--- config.mk ---
export PLATFORM = ihp-sg13g2
export DESIGN_NAME = mdio_master_q
export DESIGN_NICKNAME = d
export VERILOG_FILES = /design/src/rtl/mdio_master_q.sv
export SDC_FILE = /design/constraint.sdc
export NUM_CORES = 1
export LEC_CHECK = 0
export BUFFER_PORTS_ARGS = -buffer_cell sg13g2_buf_4
export CAP_MARGIN = 20
export CORE_UTILIZATION = 60
export CTS_BUF_LIST = sg13g2_buf_4 sg13g2_buf_8
export CTS_CLUSTER_SIZE = 8
export DETAILED_ROUTE_END_ITERATION = 6
export PLACE_DENSITY = 0.94
export SYNTH_ARGS = -nofsm -noshare
export SYNTH_HDL_FRONTEND = slang
export SYNTH_SLANG_ARGS = --single-unit
--- constraint.sdc ---
create_clock -name clk -period 2.4 [get_ports clk]
set_clock_uncertainty 0.2 [all_clocks]
set_input_delay 0.72 -clock clk [delete_from_list [all_inputs] [get_ports clk]]
set_output_delay 0.72 -clock clk [all_outputs]
set_load 0.02 [all_outputs]
--- src/rtl/mdio_master_q.sv ---
// MDIO management master: command FIFO, programmable MDC divider and preamble, sticky error flags.
// Optional clause 45 framing (ST=2'b00) is compiled in when MDIO_CLAUSE45_EN is defined.
module mdio_master_q #(
  parameter int CLK_DIV       = 8,
  parameter int PREAMBLE_BITS = 32,
  parameter int FIFO_DEPTH    = 4
) (
  input  logic        clk,
  input  logic        rstn,
  input  logic [15:0] reg_waddr,
  input  logic [31:0] reg_wdata,
  input  logic        reg_wen,
  input  logic [15:0] reg_raddr,
  output logic [31:0] reg_rdata,
  output logic        MDC,
  input  logic        MDIO_I,
  output logic        MDIO_O,
  output logic        MDIO_T,
  output logic        frame_done
);

  localparam int DW = $clog2(2 * CLK_DIV);
  localparam int AW = $clog2(FIFO_DEPTH);
  localparam logic [DW-1:0] DIV_HALF   = DW'(CLK_DIV);
  localparam logic [DW-1:0] DIV_LAST   = DW'(2 * CLK_DIV - 1);
  localparam logic [DW-1:0] DIV_SAMPLE = DW'(CLK_DIV - 1);
  localparam logic [5:0]    PRE_LAST   = 6'(PREAMBLE_BITS - 1);
  localparam logic [AW:0]   LVL_FULL   = (AW + 1)'(FIFO_DEPTH);

  typedef enum logic [2:0] {
    S_IDLE      = 3'd0,
    S_PREAMBLE  = 3'd1,
    S_FRAME     = 3'd2,
    S_READ_TA   = 3'd3,
    S_READ_DATA = 3'd4,
    S_GAP       = 3'd5
  } state_e;

  state_e          state_q, state_d;
  logic [DW-1:0]   div_cnt_q, div_cnt_d;
  logic [5:0]      bit_cnt_q, bit_cnt_d, last_idx;
  logic [31:0]     cmd_q, cmd_d;
  logic            mdc_q, mdc_d, mdio_o_q, mdio_o_d, mdio_t_q, mdio_t_d;
  logic            frame_done_q, frame_done_d;
  logic [15:0]     read_data_q, read_data_d;
  logic [4:0]      read_reg_addr_q, read_reg_addr_d;
  logic            overflow_q, overflow_d, st_err_q, st_err_d;
  logic [AW:0]     wr_ptr_q, wr_ptr_d, rd_ptr_q, rd_ptr_d, fifo_level;
  logic [31:0]     fifo_mem_q [FIFO_DEPTH];
  logic [31:0]     fifo_head;
  logic            fifo_empty, fifo_full, push_req, push, clr, pop, st_err_set;
  logic            unused_addr_bits;

  function automatic logic cmd_legal(input logic [31:0] c);
    logic ok;
    ok = (c[31:30] == 2'b01) && ((c[29:28] == 2'b01) || (c[29:28] == 2'b10));
`ifdef MDIO_CLAUSE45_EN
    ok = ok || (c[31:30] == 2'b00);
`endif
    return ok;
  endfunction

  function automatic logic cmd_is_read(input logic [31:0] c);
    logic rd;
    rd = (c[31:30] == 2'b01) && (c[29:28] == 2'b10);
`ifdef MDIO_CLAUSE45_EN
    rd = rd || ((c[31:30] == 2'b00) && c[29]);
`endif
    return rd;
  endfunction

  assign unused_addr_bits = ^{reg_waddr[15:8], reg_raddr[15:8]};

  assign fifo_level = wr_ptr_q - rd_ptr_q;
  assign fifo_empty = (fifo_level == '0);
  assign fifo_full  = (fifo_level == LVL_FULL);
  assign fifo_head  = fifo_mem_q[rd_ptr_q[AW-1:0]];
  assign push_req   = reg_wen && (reg_waddr[7:0] == 8'h00);
  assign clr        = reg_wen && (reg_waddr[7:0] == 8'h01);
  // A full FIFO still accepts a push in the cycle the head is popped.
  assign push       = push_req && (!fifo_full || pop);
  assign wr_ptr_d   = wr_ptr_q + {{AW{1'b0}}, push};
  assign rd_ptr_d   = rd_ptr_q + {{AW{1'b0}}, pop};
  assign overflow_d = (push_req && fifo_full && !pop) || (overflow_q && !clr);
  assign st_err_d   = st_err_set || (st_err_q && !clr);

  always_comb begin
    case (state_q)
      S_PREAMBLE:  last_idx = PRE_LAST;
      S_FRAME:     last_idx = cmd_is_read(cmd_q) ? 6'd13 : 6'd31;
      S_READ_TA:   last_idx = 6'd1;
      S_READ_DATA: last_idx = 6'd15;
      default:     last_idx = 6'd0;
    endcase
  end

  // NOTE: every signal written here gets a default first, so no path can leave a latch behind.
  always_comb begin
    state_d         = state_q;
    div_cnt_d       = div_cnt_q;
    bit_cnt_d       = bit_cnt_q;
    cmd_d           = cmd_q;
    mdio_o_d        = mdio_o_q;
    mdio_t_d        = mdio_t_q;
    frame_done_d    = 1'b0;
    read_data_d     = read_data_q;
    read_reg_addr_d = read_reg_addr_q;
    pop             = 1'b0;
    st_err_set      = 1'b0;

    if (state_q == S_IDLE) begin
      div_cnt_d = '0;
      bit_cnt_d = '0;
      mdio_o_d  = 1'b1;
      mdio_t_d  = 1'b1;
      if (!fifo_empty) begin
        pop = 1'b1;
        if (cmd_legal(fifo_head)) begin
          cmd_d    = fifo_head;
          mdio_t_d = 1'b0;
          state_d  = (PREAMBLE_BITS > 0) ? S_PREAMBLE : S_FRAME;
        end else begin
          st_err_set = 1'b1;
        end
      end
    end else begin
      div_cnt_d = (div_cnt_q == DIV_LAST) ? '0 : div_cnt_q + 1'b1;

      // Pin updates land as div_cnt becomes 1, well before the rising MDC edge.
      if (div_cnt_q == '0) begin
        case (state_q)
          S_PREAMBLE: mdio_o_d = 1'b1;
          S_FRAME:    mdio_o_d = cmd_q[~bit_cnt_q[4:0]];
          default: begin
            mdio_o_d = 1'b1;
            mdio_t_d = 1'b1;
          end
        endcase
      end

      if ((state_q == S_READ_DATA) && (div_cnt_q == DIV_SAMPLE))
        read_data_d = {read_data_q[14:0], MDIO_I};

      if (div_cnt_q == DIV_LAST) begin
        if (bit_cnt_q == last_idx) begin
          bit_cnt_d = '0;
          case (state_q)
            S_PREAMBLE:  state_d = S_FRAME;
            S_FRAME:     state_d = cmd_is_read(cmd_q) ? S_READ_TA : S_GAP;
            S_READ_TA: begin
              state_d         = S_READ_DATA;
              read_reg_addr_d = cmd_q[22:18];
            end
            S_READ_DATA: state_d = S_GAP;
            default: begin
              state_d      = S_IDLE;
              frame_done_d = 1'b1;
            end
          endcase
        end else begin
          bit_cnt_d = bit_cnt_q + 1'b1;
        end
      end
    end

    mdc_d = (state_d != S_IDLE) && (div_cnt_d >= DIV_HALF);
  end

  // NOTE: state uses non-blocking assignments so every flop samples pre-edge values.
  always_ff @(posedge clk) begin
    if (!rstn) begin
      state_q         <= S_IDLE;
      div_cnt_q       <= '0;
      bit_cnt_q       <= '0;
      cmd_q           <= '0;
      mdc_q           <= 1'b0;
      mdio_o_q        <= 1'b1;
      mdio_t_q        <= 1'b1;
      frame_done_q    <= 1'b0;
      read_data_q     <= '0;
      read_reg_addr_q <= '0;
      overflow_q      <= 1'b0;
      st_err_q        <= 1'b0;
      wr_ptr_q        <= '0;
      rd_ptr_q        <= '0;
    end else begin
      state_q         <= state_d;
      div_cnt_q       <= div_cnt_d;
      bit_cnt_q       <= bit_cnt_d;
      cmd_q           <= cmd_d;
      mdc_q           <= mdc_d;
      mdio_o_q        <= mdio_o_d;
      mdio_t_q        <= mdio_t_d;
      frame_done_q    <= frame_done_d;
      read_data_q     <= read_data_d;
      read_reg_addr_q <= read_reg_addr_d;
      overflow_q      <= overflow_d;
      st_err_q        <= st_err_d;
      wr_ptr_q        <= wr_ptr_d;
      rd_ptr_q        <= rd_ptr_d;
    end
  end

  // NOTE: command storage has no reset; the pointers define validity, so a flush only clears them.
  always_ff @(posedge clk) begin
    if (push) fifo_mem_q[wr_ptr_q[AW-1:0]] <= reg_wdata;
  end

  always_comb begin
    case (reg_raddr[7:0])
      8'h80:   reg_rdata = {(state_q != S_IDLE), fifo_full, fifo_empty, overflow_q, st_err_q,
                            state_q, 3'd0, read_reg_addr_q, read_data_q};
      8'h81:   reg_rdata = {27'd0, 5'(fifo_level)};
      default: reg_rdata = 32'd0;
    endcase
  end

  assign MDC        = mdc_q;
  assign MDIO_O     = mdio_o_q;
  assign MDIO_T     = mdio_t_q;
  assign frame_done = frame_done_q;

endmodule

==> reports/results.tsv <==
stage	metric	value	unit
status	status	complete, but fails checks	
status	failing checks	setup timing	
critical_path	FF-to-FF setup slack	280	ps
clock_network	clock latency on the worst-skew pair	270	ps
routing	Post-route DRC	0	
die	tap cells	0	
timing	fin crit period	2540	ps
worst_hold_path	Hold WC Path Type	reg -> reg	
placed_design	port buffer count	84	
routing	Vias	6842	
critical_path	type of origin of the critical path	primary input	
synthesis	complex-gate fraction of the synthesized area	3.68	%
routing	total iterations of the first detailed-routing run	4	
timing	Final Hold Fails	0	
die	Starting Density	61.2	%
timing	count of pins over their slew limit	0	
clock_network	CTS max path bufs	3	
clock_network	Clock Sinks	205	
synthesis	syn_area_per_cell	22.3	um2
die	Ports	104	
timing	total negative slack	-2150	ps
timing	Fmax	393	MHz
critical_path	Crit. Startpoint	reg_raddr[5]	
critical_path	Worst R2R Start	state_q[0]	
finish	Core Util, Final	74.4	%
critical_path	RR Endpoint	fifo_mem_q[0][16]	
clock_network	Max H-tree Level	2	
routing	Routed Antenna Nets	0	
finish	most frequent cells in the layout	tiehi, dfrbpq_1, mux2_1	
finish	share of layout cells above drive strength 1	14.4	%
routing	wire per inst	28.9	um
clock_network	CTS Buf Count	31	
critical_path	CP Capture Type	output pin	
routing	Routed WL	33000	um
critical_path	Reg2Reg Depth	7	
timing	max_slew headroom	81.5	%
synthesis	post-synthesis register bit count	205	
run	Max-Cap Viols	0	
finish	Final Net Count	1209	
worst_hold_path	hold path start	cmd_q[31]	
synthesis	sequential element share of the synthesized area	55.9	%
clock_network	TritonCTS clock tree	built	
routing	via/cell ratio	5.99	
clock_network	Root Driver	buf_8	
synthesis	top_reg_cell synth	dfrbpq_1	
grt	grt ovf	0	
grt	pin count of the biggest net entering global routing	9	
grt	Total Routing Usage GR	9.89	%
timing	RSZ-0062 raised after global routing	yes	
pwr	PD cells	332	nW/um2
placed_design	DP Cell Count	1108	
synthesis	yosys warns	1	
finish	most common cell after layout, fill and taps aside	tiehi	
timing	Worst Tran Pin Value	463	ps
synthesis	mux share of post-synthesis cell area	21.8	%
synthesis	simple-gate share of the synthesized area	12.6	%
finish	fin cells	1142	
timing	max-fanout violation count	0	
critical_path	Worst EP arrival	1620	ps
synthesis	post-synth design cell area	18000	um2
die	Die Wd	208	um
critical_path	Worst Setup Path Type	in -> out	
critical_path	worst-path fanout max	5	
clock_network	Clk pin slew, worst setup/hold paths	30	ps
synthesis	Syn Inst Count	806	
synthesis	XOR/XNOR Fraction of Synth Area	1.78	%
pwr	Leak	644	nW
die	CORE AREA	29300	um2
worst_hold_path	hold endpoint	cmd_q[31]	
timing	period utilisation layout	106	%
grt	vias in the first global route	7133	
synthesis	largest family of logic cells by synthesized area	multiplexers	
finish	Ant. Diodes	0	
timing	setup violators final	26	
placed_design	DP HPWL	23900	um
die	die height	208	um
pwr	maximum vdd ir drop	4.28	mV
finish	Area growth, synth to finish	21.5	%
grt	initial antenna violation count	0	
worst_hold_path	WHS Path Cells	1	
synthesis	Synth cell types	39	
die	Die ar.	43300	um2
placed_design	GPL Wtd Cong	0.483	
routing	DRT iter0 DRCs	395	
critical_path	Worst EP required	1480	ps
die	Rows	45	
grt	first-pass GRT wire length	50000	um
timing	final setup margin	-143	ps
## how the worst max path moves through the flow
| stage | to | slack [ps] | cells after the start |
|---|---|---|---|
| finish | reg_rdata[9] | -140 | 8 |
| global route | reg_rdata[9] | -210 | 8 |
| CTS | reg_rdata[28] | -70 | 8 |
| detailed placement | reg_rdata[28] | -140 | 8 |
| global placement | reg_rdata[16] | -120 | 8 |
| floorplan | reg_rdata[10] | -30 | 6 |
## synth_stat cells (2+ instances only)
cell      number  share of area, %
dfrbpq_1     205                56
mux2_1       134                14
nand2_1       96               3.9
a21oi_1       54               2.7
buf_1         38               1.5
mux4_1        38               8.1
nor2_1        33               1.3
and2_1        31               1.6
nand2b_1      20               1.0
nor3_1        14              0.71
nand3_1       12              0.61
buf_2         11              0.56
xnor2_1       11              0.89
xor2_1        11              0.89
inv_1         10              0.30
nand4_1       10              0.61
buf_4          9              0.73
nor2b_1        9              0.45
o21ai_1        8              0.40
buf_8          7              0.92
nor4_1         5              0.30
or4_1          5              0.40
a22oi_1        4              0.24
and3_1         4              0.28
nor3_2         4              0.36
or2_1          4              0.20
nor4_2         3              0.36
a21o_1         2              0.14
a221oi_1       2              0.16
and4_1         2              0.16
mux2_2         2              0.22
## state kept, by name, summed over array words and instances (netlist names), 3 cells and up
| signal | flops |
|---|---|
| bit_cnt_q | 6 |
| cmd_q | 32 |
| div_cnt_q | 4 |
| fifo_mem_q | 128 |
| rd_ptr_q | 3 |
| read_data_q | 16 |
| read_reg_addr_q | 5 |
| state_q | 3 |
| wr_ptr_q | 3 |
## metrics by stage
step | cell area (um2) | hold WS (ps) | setup WS (ps) | power, mW
floorplan | 19400 | 64.7 | -27.1 | 5.27
detailed placement | 20700 | 84.0 | -145 | 5.40
CTS | 21600 | 93.0 | -68.9 | 7.23
global placement | 20700 | 80.7 | -119 | 5.39
global route | 21800 | 118 | -212 | 7.39
finish | 21800 | 92.9 | -143 | 7.25
## critical path, cell delays in order
cell and delay [ps]:
buf_16 60, nor4_2 130, nand3_1 170, nor2_2 120, buf_2 120, buf_8 80, and2_1 130, buf_8 100
## logic make-up (layout without fill, tap and decap cells)
logic type / Yosys count / in the layout
mux: 174 / 174
xor+xnor: 22 / 22
other cells: 2 / 208
compound gates: 70 / 70
buf+inv: 76 / 206
simple gates: 257 / 257
flops: 205 / 205
## metal layers
layer,vias up,track usage [%],wire length [um]
Metal5,-,0,0
Metal4,0,0.277,1260
Metal3,202,13.7,12600
Metal2,3144,27.0,19100
Metal1,3496,-,-
## cell type report
class / count / area (um2)
fill: 1061 / 7500
inverter: 11 / 61.7
timing repair buffer: 161 / 2210
multi-input combinational: 523 / 7190
clock buffer: 34 / 802
tie: 208 / 1510
sequential: 205 / 10000
## power breakdown
part | switching [mW] | total [mW] | internal, mW
Sequential | 0.0271 | 4.70 | 4.67
Clock | 0.826 | 1.87 | 1.04
Combinational | 0.245 | 0.684 | 0.439
Total | 1.10 | 7.25 | 6.15
## repair_timing
action	4_1_cts	5_1_grt
endpoints found under the hold margin	0	0
hold buffers	0	0
setup buffers	1	1
setup endpoints to repair	27	27
pin swaps	3	5
gates resized for setup	20	20
No activity file was read; power rests on OpenSTA's default activity.
